==> src/rtl/ctrl_pkg.sv <==
// Shared constants for the datapath controller: instruction opcode/op codes,
// FSM state encodings, writeback and ALU select encodings, instruction classes.
package ctrl_pkg;

    localparam int WIDTH_DEF = 16;
    localparam int REGW_DEF  = 3;

    // Major opcodes (instr[15:13])
    localparam logic [2:0] OP_MOV = 3'b110;
    localparam logic [2:0] OP_ALU = 3'b101;

    // Sub-op codes (instr[12:11])
    localparam logic [1:0] OPX_MOVR = 2'b00;
    localparam logic [1:0] OPX_MOVI = 2'b10;
    localparam logic [1:0] OPX_ADD  = 2'b00;
    localparam logic [1:0] OPX_CMP  = 2'b01;
    localparam logic [1:0] OPX_AND  = 2'b10;
    localparam logic [1:0] OPX_MVN  = 2'b11;

    // FSM states, kept as plain constants so the encoding is fixed
    typedef logic [2:0] state_t;
    localparam state_t S_WAIT    = 3'd0;
    localparam state_t S_DECODE  = 3'd1;
    localparam state_t S_GET_A   = 3'd2;
    localparam state_t S_GET_B   = 3'd3;
    localparam state_t S_COMPUTE = 3'd4;
    localparam state_t S_WR_REG  = 3'd5;
    localparam state_t S_WR_IMM  = 3'd6;

    // Writeback mux select
    localparam logic [1:0] VSEL_C     = 2'b00;
    localparam logic [1:0] VSEL_PC    = 2'b01;
    localparam logic [1:0] VSEL_IMM8  = 2'b10;
    localparam logic [1:0] VSEL_MDATA = 2'b11;

    // ALU operation select
    localparam logic [1:0] ALU_ADD  = 2'b00;
    localparam logic [1:0] ALU_SUB  = 2'b01;
    localparam logic [1:0] ALU_AND  = 2'b10;
    localparam logic [1:0] ALU_NOTB = 2'b11;

    // Instruction classes as seen by the sequencer
    typedef enum logic [2:0] {
        CLS_MOVI = 3'd0,
        CLS_MOVR = 3'd1,
        CLS_ALU2 = 3'd2,
        CLS_CMP  = 3'd3,
        CLS_MVN  = 3'd4,
        CLS_ILL  = 3'd5
    } iclass_e;

endpackage

==> src/rtl/datapath_controller_instr_decoder.sv <==
// instr_decoder: purely combinational field extraction and classification of
// the latched instruction. Produces register fields, shift op, sign-extended
// immediates, instruction class and the ALU op to use in COMPUTE.
module instr_decoder
    import ctrl_pkg::*;
#(
    parameter int WIDTH = WIDTH_DEF,
    parameter int REGW  = REGW_DEF
) (
    input  logic [WIDTH-1:0] instr_i,
    output logic [REGW-1:0]  rn_o,
    output logic [REGW-1:0]  rd_o,
    output logic [REGW-1:0]  rm_o,
    output logic [1:0]       sh_o,
    output logic [WIDTH-1:0] sximm5_o,
    output logic [WIDTH-1:0] sximm8_o,
    output iclass_e          cls_o,
    output logic [1:0]       aluop_o
);

    logic [2:0] opcode;
    logic [1:0] op;

    assign opcode   = instr_i[15:13];
    assign op       = instr_i[12:11];
    assign rn_o     = instr_i[8 +: REGW];
    assign rd_o     = instr_i[5 +: REGW];
    assign rm_o     = instr_i[0 +: REGW];
    assign sh_o     = instr_i[4:3];
    assign sximm5_o = {{(WIDTH-5){instr_i[4]}}, instr_i[4:0]};
    assign sximm8_o = {{(WIDTH-8){instr_i[7]}}, instr_i[7:0]};

    // Classify opcode/op pair; anything not recognised is illegal
    always_comb begin
        cls_o   = CLS_ILL;
        aluop_o = ALU_ADD;
        if (opcode == OP_MOV && op == OPX_MOVI) begin
            cls_o = CLS_MOVI;
        end else if (opcode == OP_MOV && op == OPX_MOVR) begin
            cls_o = CLS_MOVR;
        end else if (opcode == OP_ALU) begin
            case (op)
                OPX_ADD: begin cls_o = CLS_ALU2; aluop_o = ALU_ADD;  end
                OPX_CMP: begin cls_o = CLS_CMP;  aluop_o = ALU_SUB;  end
                OPX_AND: begin cls_o = CLS_ALU2; aluop_o = ALU_AND;  end
                OPX_MVN: begin cls_o = CLS_MVN;  aluop_o = ALU_NOTB; end
                default: begin cls_o = CLS_ILL;  aluop_o = ALU_ADD;  end
            endcase
        end
    end

endmodule

==> src/rtl/datapath_controller.sv <==
// datapath_controller: multi-cycle sequencer for one instruction at a time.
// Latches the instruction on start in WAIT, then walks DECODE and the
// operand/compute/writeback states, driving all datapath controls as Moore
// outputs of (state, latched instruction).
// Optional: define CTRL_PERF_CNT_EN to add a retired-instruction counter port.
module datapath_controller
    import ctrl_pkg::*;
#(
    parameter int WIDTH = WIDTH_DEF,
    parameter int REGW  = REGW_DEF
) (
    input  logic             clk,
    input  logic             reset_n,
    input  logic             start,
    input  logic [WIDTH-1:0] instr,
    output logic             busy,
    output logic             done,
    output logic             illegal,
    output logic [REGW-1:0]  readnum,
    output logic [REGW-1:0]  writenum,
    output logic [1:0]       vsel,
    output logic             loada,
    output logic             loadb,
    output logic             asel,
    output logic             bsel,
    output logic [1:0]       shift,
    output logic [1:0]       ALUop,
    output logic             loadc,
    output logic             loads,
    output logic             write,
    output logic [WIDTH-1:0] sximm5,
    output logic [WIDTH-1:0] sximm8
`ifdef CTRL_PERF_CNT_EN
    ,
    output logic [15:0]      retired
`endif
);

    state_t           state_q, state_d;
    logic [WIDTH-1:0] instr_q, instr_d;

    logic [REGW-1:0]  rn, rd, rm;
    logic [1:0]       sh;
    logic [1:0]       aluop;
    iclass_e          cls;

    instr_decoder #(.WIDTH(WIDTH), .REGW(REGW)) u_dec (
        .instr_i  (instr_q),
        .rn_o     (rn),
        .rd_o     (rd),
        .rm_o     (rm),
        .sh_o     (sh),
        .sximm5_o (sximm5),
        .sximm8_o (sximm8),
        .cls_o    (cls),
        .aluop_o  (aluop)
    );

    // Next-state and instruction latch; start only matters in WAIT
    always_comb begin
        state_d = state_q;
        instr_d = instr_q;
        case (state_q)
            S_WAIT: begin
                if (start) begin
                    instr_d = instr;
                    state_d = S_DECODE;
                end
            end
            S_DECODE: begin
                case (cls)
                    CLS_MOVI:          state_d = S_WR_IMM;
                    CLS_MOVR, CLS_MVN: state_d = S_GET_B;
                    CLS_ALU2, CLS_CMP: state_d = S_GET_A;
                    default:           state_d = S_WAIT;
                endcase
            end
            S_GET_A:   state_d = S_GET_B;
            S_GET_B:   state_d = S_COMPUTE;
            S_COMPUTE: state_d = (cls == CLS_CMP) ? S_WAIT : S_WR_REG;
            S_WR_REG:  state_d = S_WAIT;
            S_WR_IMM:  state_d = S_WAIT;
            default:   state_d = S_WAIT;
        endcase
    end

    // State and latched instruction; reset aborts any instruction in flight
    always_ff @(posedge clk or negedge reset_n) begin
        if (!reset_n) begin
            state_q <= S_WAIT;
            instr_q <= '0;
        end else begin
            state_q <= state_d;
            instr_q <= instr_d;
        end
    end

    // Moore control decode: every strobe defaults low, each state names its own
    always_comb begin
        busy     = (state_q != S_WAIT);
        done     = 1'b0;
        illegal  = 1'b0;
        readnum  = '0;
        writenum = '0;
        vsel     = VSEL_C;
        loada    = 1'b0;
        loadb    = 1'b0;
        asel     = 1'b0;
        bsel     = 1'b0;
        shift    = 2'b00;
        ALUop    = ALU_ADD;
        loadc    = 1'b0;
        loads    = 1'b0;
        write    = 1'b0;
        case (state_q)
            S_DECODE: begin
                if (cls == CLS_ILL) begin
                    illegal = 1'b1;
                    done    = 1'b1;
                end
            end
            S_GET_A: begin
                readnum = rn;
                loada   = 1'b1;
            end
            S_GET_B: begin
                readnum = rm;
                loadb   = 1'b1;
            end
            S_COMPUTE: begin
                shift = sh;
                ALUop = aluop;
                // MOV reg passes B through as 0 + B
                asel  = (cls == CLS_MOVR);
                if (cls == CLS_CMP) begin
                    loads = 1'b1;
                    done  = 1'b1;
                end else begin
                    loadc = 1'b1;
                end
            end
            S_WR_REG: begin
                vsel     = VSEL_C;
                writenum = rd;
                write    = 1'b1;
                done     = 1'b1;
            end
            S_WR_IMM: begin
                vsel     = VSEL_IMM8;
                writenum = rn;
                write    = 1'b1;
                done     = 1'b1;
            end
            default: ;
        endcase
    end

`ifdef CTRL_PERF_CNT_EN
    logic [15:0] retired_q, retired_d;

    assign retired_d = (done && !illegal) ? retired_q + 16'd1 : retired_q;
    assign retired   = retired_q;

    // Count legally completed instructions, wrapping at 16 bits
    always_ff @(posedge clk or negedge reset_n) begin
        if (!reset_n) retired_q <= '0;
        else          retired_q <= retired_d;
    end
`endif

endmodule

==> config.mk <==
export PLATFORM = asap7
export DESIGN_NAME = datapath_controller
export DESIGN_NICKNAME = d
export VERILOG_FILES = /design/src/rtl/ctrl_pkg.sv /design/src/rtl/datapath_controller_instr_decoder.sv /design/src/rtl/datapath_controller.sv
export SDC_FILE = /design/constraint.sdc
export NUM_CORES = 1
export LEC_CHECK = 0
export BUFFER_PORTS_ARGS = -buffer_cell BUFx2_ASAP7_75t_R
export CAP_MARGIN = 20
export CORE_MARGIN = 1.2
export CORE_UTILIZATION = 52
export CORNER = TC
export DETAILED_ROUTE_END_ITERATION = 16
export PLACE_DENSITY = 0.9
export SYNTH_ARGS = -nofsm -noshare
export SYNTH_HDL_FRONTEND = slang
export SYNTH_SLANG_ARGS = --single-unit
==> constraint.sdc <==
# times in ps, capacitances in fF
create_clock -name clk -period 340 [get_ports clk]
set_input_delay 51 -clock clk [delete_from_list [all_inputs] [get_ports clk]]
set_output_delay 51 -clock clk [all_outputs]
set_load 1 [all_outputs]
==> asap7_excerpts/config.mk <==
# From asap7/config.mk (excerpt)
# A value set with ?= is a default, which the design's own settings replace.
export DONT_USE_CELLS          = *x1p*_ASAP7* *xp*_ASAP7*
export DONT_USE_CELLS          += SDF* ICG*
export MIN_ROUTING_LAYER       ?= M2
export MIN_CLK_ROUTING_LAYER   ?= M4
export MAX_ROUTING_LAYER       ?= M7
==> asap7_excerpts/tech.lef <==
# From asap7/lef/asap7_tech_1x_201209.lef (excerpt)
LAYER M2
  TYPE ROUTING ;
  DIRECTION HORIZONTAL ;
  WIDTH 0.018 ;
  PITCH 0.045 0.036 ;
END M2
LAYER M3
  TYPE ROUTING ;
  DIRECTION VERTICAL ;
  PITCH 0.036 ;
  WIDTH 0.018 ;
END M3
LAYER M4
  TYPE ROUTING ;
  DIRECTION HORIZONTAL ;
  PITCH 0.048 ;
  WIDTH 0.024 ;
END M4
LAYER M5
  TYPE ROUTING ;
  DIRECTION VERTICAL ;
  PITCH 0.048 ;
  WIDTH 0.024 ;
END M5
LAYER M6
  TYPE ROUTING ;
  DIRECTION HORIZONTAL ;
  PITCH 0.064 ;
  WIDTH 0.032 ;
END M6
LAYER M7
  TYPE ROUTING ;
  DIRECTION VERTICAL ;
  PITCH 0.064 ;
  WIDTH 0.032 ;
  TYPE ROUTING ;
  DIRECTION VERTICAL ;
END M7
# From asap7/lef/asap7sc7p5t_28_R_1x_220121a.lef (excerpt)
SITE asap7sc7p5t
  CLASS CORE ;
  SIZE 0.054 BY 0.270 ;
END asap7sc7p5t
==> asap7_excerpts/setRC.tcl <==
# From asap7/setRC.tcl (excerpt)
# kohm/um and fF/um, for estimates until the routed wires are extracted.
set_layer_rc -layer M2 -resistance 4.62311E-02 -capacitance 1.84542E-01
set_layer_rc -layer M3 -resistance 3.63251E-02 -capacitance 1.53955E-01
set_layer_rc -layer M4 -resistance 2.03083E-02 -capacitance 1.89434E-01
set_layer_rc -layer M5 -resistance 1.93005E-02 -capacitance 1.71593E-01
set_layer_rc -layer M6 -resistance 1.18619E-02 -capacitance 1.76146E-01
set_layer_rc -layer M7 -resistance 1.25311E-02 -capacitance 1.47030E-01
set_wire_rc -signal -resistance 3.23151E-02 -capacitance 1.73323E-01
set_wire_rc -clock -resistance 5.13971E-02 -capacitance 1.44549E-01
==> asap7_excerpts/cells.lib <==
/* An excerpt, not the whole library; the values are those that the flow read. It holds, for a
   selection of cell families, the type with the most total area after synthesis of the first run.
   It also covers part of the worst setup path after synthesis of the first run. Delay tables are
   given for some arcs of that path, cut to the rows and columns near its slews and loads. Where
   several tables fit an arc's edges, the slowest sets its delay; tables that set no delay on this
   path are left out. All files have the units and conditions of the first. Everything else is left
   out. */
/* asap7/lib/NLDM/asap7sc7p5t_AO_RVT_TT_nldm_211120.lib.gz */
library (asap7sc7p5t_AO_RVT_TT_nldm_211120) {
  delay_model : table_lookup;
  capacitive_load_unit (1,ff);
  leakage_power_unit : "1pW";
  time_unit : "1ps";
  voltage_unit : "1V";
  input_threshold_pct_fall : 50;
  input_threshold_pct_rise : 50;
  nom_temperature : 25;
  nom_voltage : 0.7;
  output_threshold_pct_fall : 50;
  output_threshold_pct_rise : 50;
  slew_lower_threshold_pct_fall : 10;
  slew_lower_threshold_pct_rise : 10;
  slew_upper_threshold_pct_fall : 90;
  slew_upper_threshold_pct_rise : 90;
  operating_conditions (PVT_0P7V_25C) {
    process : 1;
    temperature : 25;
    voltage : 0.7;
  }
  lu_table_template (delay_template_7x7_x1) {
    variable_1 : input_net_transition;
    variable_2 : total_output_net_capacitance;
  }
  cell (AO211x2_ASAP7_75t_R) {
    area : 0.23328;
    pin (Y) {
      direction : output;
      function : "(A1 * A2) + (B) + (C)";
      timing () {
        related_pin : "B";
        timing_sense : positive_unate;
        timing_type : combinational;
        when : "(A1 * !A2 * !C)";
        cell_rise (delay_template_7x7_x1) {
          index_1 ("10, 20");
          index_2 ("1.44, 2.88, 5.76");
          values ( \
            "24.521, 28.1776, 34.5145", \
            "27.9248, 31.5754, 37.909" \
          );
        }
      }
    }
    pin (A1) {
      direction : input;
      capacitance : 0.904652;
    }
    pin (A2) {
      direction : input;
      capacitance : 0.85239;
    }
    pin (B) {
      direction : input;
      capacitance : 0.820134;
    }
    pin (C) {
      direction : input;
      capacitance : 0.859869;
    }
  }
  cell (AO21x1_ASAP7_75t_R) {
    area : 0.08748;
    leakage_power () {
      value : 121.333;
    }
    pin (Y) {
      direction : output;
      function : "(A1 * A2) + (B)";
    }
    pin (A1) {
      direction : input;
      capacitance : 0.556025;
    }
    pin (A2) {
      direction : input;
      capacitance : 0.57002;
    }
    pin (B) {
      direction : input;
      capacitance : 0.570737;
    }
  }
}
/* asap7/lib/NLDM/asap7sc7p5t_INVBUF_RVT_TT_nldm_220122.lib.gz */
library (asap7sc7p5t_INVBUF_RVT_TT_nldm_211120) {
  lu_table_template (delay_template_7x7_x1) {
    variable_1 : input_net_transition;
    variable_2 : total_output_net_capacitance;
  }
  cell (BUFx2_ASAP7_75t_R) {
    area : 0.0729;
    leakage_power () {
      value : 136.426;
    }
    pin (Y) {
      direction : output;
      function : "A";
    }
    pin (A) {
      direction : input;
      capacitance : 0.534279;
    }
  }
  cell (BUFx6f_ASAP7_75t_R) {
    area : 0.1458;
    pin (Y) {
      direction : output;
      function : "A";
      timing () {
        related_pin : "A";
        timing_sense : positive_unate;
        timing_type : combinational;
        cell_rise (delay_template_7x7_x1) {
          index_1 ("10, 20, 40");
          index_2 ("5.76, 11.52, 23.04");
          values ( \
            "18.8364, 23.095, 31.0416", \
            "22.1322, 26.3731, 34.3126", \
            "27.1907, 31.4782, 39.4574" \
          );
        }
      }
    }
    pin (A) {
      direction : input;
      capacitance : 1.20287;
    }
  }
}
/* asap7/lib/NLDM/asap7sc7p5t_SEQ_RVT_TT_nldm_220123.lib */
library (asap7sc7p5t_SEQ_RVT_TT_nldm_220123) {
  lu_table_template (delay_template_7x7) {
    variable_1 : input_net_transition;
    variable_2 : total_output_net_capacitance;
  }
  cell (DFFASRHQNx1_ASAP7_75t_R) {
    area : 0.37908;
    leakage_power () {
      value : 288.555;
    }
    pin (QN) {
      direction : output;
      function : "IQN";
      timing () {
        related_pin : "CLK";
        timing_sense : non_unate;
        timing_type : rising_edge;
        cell_rise (delay_template_7x7) {
          index_1 ("5, 10");
          index_2 ("0.72, 1.44");
          values ( \
            "51.286, 56.4726", \
            "53.0107, 58.1956" \
          );
        }
      }
    }
    pin (CLK) {
      direction : input;
      capacitance : 0.462899;
    }
    pin (D) {
      direction : input;
      capacitance : 0.561679;
    }
    pin (RESETN) {
      direction : input;
      capacitance : 0.73979;
    }
    pin (SETN) {
      direction : input;
      capacitance : 1.07945;
    }
    ff (IQN,IQNN) {
      clear : "!SETN";
      clocked_on : "CLK";
      next_state : "!D";
      preset : "!RESETN";
    }
  }
}
/* asap7/lib/NLDM/asap7sc7p5t_SIMPLE_RVT_TT_nldm_211120.lib.gz */
library (asap7sc7p5t_SIMPLE_RVT_TT_nldm_211120) {
  lu_table_template (delay_template_7x7_x1) {
    variable_1 : input_net_transition;
    variable_2 : total_output_net_capacitance;
  }
  cell (AND2x2_ASAP7_75t_R) {
    area : 0.08748;
    leakage_power () {
      value : 149.786;
    }
    pin (Y) {
      direction : output;
      function : "(A * B)";
    }
    pin (A) {
      direction : input;
      capacitance : 0.483326;
    }
    pin (B) {
      direction : input;
      capacitance : 0.526322;
    }
  }
  cell (NAND2x1_ASAP7_75t_R) {
    area : 0.08748;
    pin (Y) {
      direction : output;
      function : "(!A) + (!B)";
      timing () {
        related_pin : "B";
        timing_sense : negative_unate;
        timing_type : combinational;
        cell_fall (delay_template_7x7_x1) {
          index_1 ("10, 20");
          index_2 ("0.72, 1.44");
          values ( \
            "8.14373, 10.2745", \
            "10.2158, 13.1088" \
          );
        }
      }
    }
    pin (A) {
      direction : input;
      capacitance : 0.990183;
    }
    pin (B) {
      direction : input;
      capacitance : 0.990331;
    }
  }
  cell (NOR2x1_ASAP7_75t_R) {
    area : 0.08748;
    leakage_power () {
      value : 82.0628;
    }
    pin (Y) {
      direction : output;
      function : "(!A * !B)";
    }
    pin (A) {
      direction : input;
      capacitance : 1.00136;
    }
    pin (B) {
      direction : input;
      capacitance : 1.01718;
    }
  }
  cell (NOR2x2_ASAP7_75t_R) {
    area : 0.1458;
    pin (Y) {
      direction : output;
      function : "(!A * !B)";
      timing () {
        related_pin : "B";
        timing_sense : negative_unate;
        timing_type : combinational;
        cell_rise (delay_template_7x7_x1) {
          index_1 ("20, 40");
          index_2 ("1.44, 2.88");
          values ( \
            "12.4282, 16.01", \
            "15.8227, 20.4957" \
          );
        }
      }
    }
    pin (A) {
      direction : input;
      capacitance : 1.93079;
    }
    pin (B) {
      direction : input;
      capacitance : 2.05083;
    }
  }
  cell (OR5x2_ASAP7_75t_R) {
    area : 0.13122;
    pin (Y) {
      direction : output;
      function : "(A) + (B) + (C) + (D) + (E)";
      timing () {
        related_pin : "E";
        timing_sense : positive_unate;
        timing_type : combinational;
        cell_fall (delay_template_7x7_x1) {
          index_1 ("5, 10, 20, 40");
          index_2 ("2.88, 5.76");
          values ( \
            "60.882, 69.0275", \
            "62.0342, 70.1754", \
            "63.9458, 72.0557", \
            "67.1286, 75.253" \
          );
        }
      }
    }
    pin (A) {
      direction : input;
      capacitance : 0.517105;
    }
    pin (B) {
      direction : input;
      capacitance : 0.469478;
    }
    pin (C) {
      direction : input;
      capacitance : 0.467634;
    }
    pin (D) {
      direction : input;
      capacitance : 0.469152;
    }
    pin (E) {
      direction : input;
      capacitance : 0.506193;
    }
  }
}
# Use of the excerpt's cells after synthesis of the first run
# synth_cells_by_type
lib_cell,n,area_um2
DFFASRHQNx1,19,7.203
BUFx2,34,2.479
NOR2x1,18,1.575
AO21x1,16,1.400
AND2x2,9,0.787
NAND2x1,8,0.700
BUFx6f,2,0.292
AO211x2,1,0.233
NOR2x2,1,0.146
OR5x2,1,0.131
types not in the excerpt (20),51,4.636
all cells,160,19.581

# Cell delays on the worst setup path before layout of the first run
# No wires, ideal clock.
# synth_launch
path_kind,reg2out
launch_clock_arrival_ps,0.0
# synth_path_arcs
lib_cell,arc,edge_in_out,input_transition_ps,load_cap_fF,cell_delay_ps
DFFASRHQNx1,CLK->QN,rise->rise,0.0,1.20,53.0
BUFx6f,A->Y,rise->rise,23.9,6.25,23.5
NAND2x1,B->Y,rise->fall,13.8,0.51,8.2
OR5x2,E->Y,fall->fall,10.4,4.07,65.5
NOR2x2,B->Y,fall->rise,30.0,1.81,15.2
AO211x2,B->Y,rise->rise,18.2,1.00,26.2
# synth_path_end
t_arrival_ps,191.6
t_required_ps,289.0
slack_ps,97.4

==> results of run 1 <==
## where the power goes
| group | switching [mW] | leakage, nW | internal, mW | total [mW] |
|---|---|---|---|---|
| combinational | 0.140 | 14.0 | 0.147 | 0.287 |
| sequential | 0.0409 | 3.21 | 0.110 | 0.150 |
| clock | 0.0204 | 0.273 | 0.0120 | 0.0324 |
| total | 0.201 | 17.4 | 0.269 | 0.469 |
## stage by stage
step	hold WS, ps	utilization
after global routing	8.227	0.6713
final	8.102	0.6713
after global placement	65.06	0.6542
after detailed placement	65.81	0.6542
after floorplan	29.84	-
after CTS	10.26	0.6623
## routing by layer
| layer | routed length [µm] | vias to the layer above | part of all wire | global-route usage |
|---|---|---|---|---|
| M5 | 32 | 0 | 0.082 | 0.03865 |
| M6 | 0 | 0 | 0 | 0 |
| M1 | - | 570 | - | - |
| M2 | 142 | 736 | 0.36 | 0.1435 |
| M4 | 60 | 36 | 0.15 | 0.03347 |
| M7 | 0 | - | 0 | 0 |
| M3 | 155 | 115 | 0.40 | 0.1149 |
## critical path: cells and delay by family (launching register included)
| kind | cells | cell delay (ps) |
|---|---|---|
| flops | 1 | 95 |
| simple gates | 2 | 90 |
| compound gates | 1 | 25 |
| buf+inv | 1 | 18 |
## cells by family (layout without fill, tap and decap cells)
family | Yosys count | in the layout
compound gates | 29 | 29
buf+inv | 57 | 94
flops | 19 | 19
other cells | 2 | 21
simple gates | 53 | 53
## registers in the layout (all words and copies together) (netlist names)
signal   cells
instr_q     16
state_q      3
## what timing repair did
item,CTS,global route
gates resized for setup,0,1
setup buffers,0,3
setup endpoints to repair,0,4
## worst paths after layout
check                                  startpoint                      end
max                        state_q[2]$_DFFE_PN0P_                     done
min                                       reset_n   state_q[2]$_DFFE_PN0P_
max reg2reg                state_q[2]$_DFFE_PN0P_   instr_q[2]$_DFFE_PN0P_
min reg2reg                instr_q[0]$_DFFE_PN0P_   instr_q[0]$_DFFE_PN0P_
max in group asynchronous                 reset_n  instr_q[12]$_DFFE_PN0P_
min in group clk                         instr[0]   instr_q[0]$_DFFE_PN0P_
## cell usage after synthesis (all sizes together)
cell       instances  area (µm²)
AND2              10      0.9331
AND3               7      0.7290
AND4               4      0.4228
AO21              16       1.400
AO211              1      0.2333
AO32               1      0.1166
AOI21              1      0.1166
BUF               41       3.383
DFFASRHQN         19       7.203
INV               16      0.7290
NAND2              8      0.6998
NOR2              19       1.720
OA21               2      0.2041
OA211              3      0.3499
OA31               1      0.2187
OAI21              1      0.1166
OAI22              3      0.4374
OR2                2      0.1750
OR3                2      0.1750
OR5                1      0.1312
TIEHI              1     0.04374
TIELO              1     0.04374
## final cells by class
type / count / area, µm²
multi-input combinational: 82 / 8.238
timing repair buffer: 74 / 5.453
inverter: 16 / 0.7290
tie: 21 / 0.9185
clock buffer: 4 / 0.2916
tap: 44 / 1.283
sequential: 19 / 7.203
fill: 214 / 11.81
==> results.tsv, run 1 <==
metric	value	unit
synth_sequential_area_ratio	0.3678	
path_cells	OR5x2 > NOR2x2 > AO211x2 > BUFx2	
cts_buffers	3	
maxCapViolations	0	
drc	0	
ios	73	
io_buffers	70	
slew_viol_final	0	
syn_to_final_growth	23.16	%
cts.path.max_buffers	2	
syn_area_per_cell	0.1224	µm²
max_freq	3.072	GHz
firstDrtPassIters	2	
power	0.4695	mW
hold_class	primary input to asynchronous set/reset pin	
die_x	8.536	µm
fin_area	24.12	µm²
syn_area	19.58	µm²
ant_nets	0	
start_kind	register	
groute.usage.overall	0.06647	
power_density	19470	nW/µm²
stdcell_count	260	
syn_inst	160	
worstPathArrival	275	ps
crit_type	register to output pin	
finClkSkew	3.445	ps
slew_headroom	0.7342	
place_ws	56.78	ps
setup_tns	0	ps
period_share	0.9575	
vias_per_cell	5.604	
placed_area	23.50	µm²
drt-total-wl	391	µm
worstMarginPinSlew	85.05	ps
ir_drop	5.431	mV
synth_simple_gate_area_frac	0.2547	
reg2reg_depth	4	
core_area	35.93	µm²
critPathMaxStageDelay	95	ps
htreeDepth	1	
cts_root_buffer	BUFx2	
grt_pass1_wl	605	µm
yosysWarningCount	1	
hpwlAfterDp	319.4	µm
start_util	0.5451	
leakage	17.44	nW
timing.final.ws_setup	14.43	ps
hold_buffers	0	
rrSetupSlack	91	ps
drt_iter0_markers	33	
cts_tree	done	
num_vias	1457	
place.gp.congestion	0.4966	
floorplan.rows	22	
yosysUniqueCellTypes	30	
min_period	325.6	ps
required	289	ps
overflow	0	
drive_gt1_frac	0.4769	
layout_common_cells	BUFx2 (74), DFFASRHQNx1 (19), TIEHIx1 (19), NOR2x1 (18), AO21x1 (16)	
wl_per_cell	1.504	µm
cpMaxStageDelayCell	DFFASRHQNx1	
ys_ff_latch	19	
critPathMaxFanout	8	
antenna_cells	0	
status	finished clean	
grt_max_degree	33	
dp.cells	253	
dieArea	72.86	µm²
grt_pass1_vias	1349	
insertion_delay	45	ps
synth_compound_area_frac	0.1631	
final_common_cell	BUFx2	
cts.sink_count	19	
yosys.area_share.adder	0	
hold_viol_final	0	
clk_pin_slew	33	ps
nets	236	
chipHeight	8.536	µm
rsz0062_at_grt	no	
setup_violations	0	
synth_comb_area_leader	simple AND/OR/NAND/NOR gates	
end_kind	output pin	
synth_xor_area_frac	0	
(Power assumes the default switching activity.)
==> inputs of run 2 (changes only) <==
CTS_CLUSTER_SIZE = 16   (was not set)
clock period = 420 ps   (was 340 ps; I/O delays follow)
==> results.tsv, run 2 (same netlist as run 1, synthesis figures left out) <==
metric	value	unit
end_kind	output pin	
cts_resized	0	
crit_type	register to output pin	
htreeDepth	1	
drive_gt1_frac	0.4623	
worstPathArrival	295	ps
rsz0062_at_grt	no	
fin_util	0.6599	
insertion_delay	45	ps
switchingPower	0.1602	mW
p_comb_frac	0.589	
slew_viol_final	0	
hold_class	primary input to asynchronous set/reset pin	
antenna_cells	0	
max_freq	2.796	GHz
placed_area	23.42	µm²
cts_root_buffer	BUFx2	
final_common_cell	BUFx2	
grt_pass1_wl	600	µm
path_cells	NAND2x1 > OR5x2 > NOR2x2 > AO211x2 > BUFx2	
firstDrtPassIters	2	
hold_buffers	0	
drt-total-wl	383	µm
cts_buffers	3	
chipHeight	8.536	µm
grt_max_degree	33	
dr_wl_m4	63	µm
dieArea	72.86	µm²
slew_headroom	0.6750	
reg2reg_to	instr_q[5]$_DFFE_PN0P_	
cts_setup_buffers	0	
setup_violations	0	
vias_per_cell	5.613	
io_buffers	70	
worstMarginPinSlew	104.0	ps
clk_pin_slew	33	ps
largest_reg_flops	16	
setup_tns	0	ps
ios	73	
nets	232	
place_ws	118.3	ps
power_density	15690	nW/µm²
rrSetupSlack	157	ps
floorplan.rows	22	
p_int	0.2118	mW
reg2reg_depth	4	
start_kind	register	
critPathMaxStageDelay	106	ps
startpoint	state_q[0]$_DFFE_PN0P_	
maxCapViolations	0	
cpMaxStageDelayCell	DFFASRHQNx1	
cts.sink_count	19	
cp_top_family	flip-flops	
grt_pass1_vias	1356	
die_x	8.536	µm
wl_per_cell	1.496	µm
hold_viol_final	0	
period_share	0.8514	
reg_top3	instr_q (16), state_q (3)	
layout_common_cells	BUFx2 (74), DFFASRHQNx1 (19), TIEHIx1 (19), NOR2x1 (18), AO21x1 (16)	
worst-path-buf-inv	1	
regMostFlops	instr_q	
ant_nets	0	
p_clk_frac	0.070	
groute.usage.overall	0.06576	
worstReg2RegStart	state_q[0]$_DFFE_PN0P_	
crit_cells	5	
cts_tree	done	
critPathMaxFanout	12	
required	357	ps
finClkSkew	3.576	ps
place.gp.congestion	0.4919	
status	finished clean	
num_vias	1437	
timing.final.ws_setup	62.40	ps
overflow	0	
drt_iter0_markers	32	
leakage	16.81	nW
cts.path.max_buffers	2	
hpwlAfterDp	318.4	µm
cp-endpoint	done	
start_util	0.5451	
ir_drop	3.926	mV
core_area	35.93	µm²
syn_to_final_growth	21.07	%
routed.top_layer	M5	
m3_length	156	µm
p_seq_frac	0.341	
fin_area	23.71	µm²
drc	0	
wl_m2	133	µm
swShare	0.4306	
min_period	357.6	ps
==> run 2: cell types whose count changed in the layout (fill, tap and decap cells not counted), sizes merged <==
cell / before / now
BUF: 78 / 74
==> run 2: worst min path at each step <==
stage / from / to / slack, ps
finish: reset_n / instr_q[12]$_DFFE_PN0P_ / 21
global route: reset_n / state_q[2]$_DFFE_PN0P_ / 21
CTS: reset_n / state_q[2]$_DFFE_PN0P_ / 22
detailed placement: instr_q[2]$_DFFE_PN0P_ / instr_q[2]$_DFFE_PN0P_ / 77
global placement: instr_q[2]$_DFFE_PN0P_ / instr_q[2]$_DFFE_PN0P_ / 77
floorplan: reset_n / instr_q[0]$_DFFE_PN0P_ / 42
==> run 2: through the flow <==
stage / cells / power [mW] / hold slack, ps
4_1_cts: 256 / 0.3747 / 21.76
2_1_floorplan: 179 / 0.3283 / 41.84
3_3_place_gp: 252 / 0.3477 / 76.80
3_5_place_dp: 252 / 0.3497 / 76.97
6_report: 256 / 0.3721 / 21.00
5_1_grt: 256 / 0.3898 / 20.63
==> run 2: area by class of cell <==
cell class,instances,area [µm²]
inverters,16,0.7290
well taps,44,1.283
clock buffers,4,0.2916
flip-flops and latches,19,7.203
multi-input cells,82,8.179
repair buffers,70,5.103
tie cells,21,0.9185
fillers,211,12.22
==> run 2: routing by layer <==
metal / up-vias / GRT usage
M7: - / 0
M6: 0 / 0
M5: 0 / 0.03436
M4: 36 / 0.03406
M3: 125 / 0.1190
M2: 714 / 0.1383
M1: 562 / -
==> run 2: power groups by stage <==
stage | combinational, mW | sequential (mW) | clock (mW)
after floorplan | 0.212 | 0.116 | 0
after global placement | 0.219 | 0.129 | 0
after detailed placement | 0.221 | 0.129 | 0
after CTS | 0.222 | 0.127 | 0.0261
after global routing | 0.232 | 0.130 | 0.0276
final | 0.219 | 0.127 | 0.0259
==> run 2: worst reg2reg max path: cells and delay by family (launching register included) <==
kind | cells | stage delay [ps]
DFF | 1 | 105
and+or+nand+nor | 3 | 123
AOI/OAI and AO/OA | 1 | 19
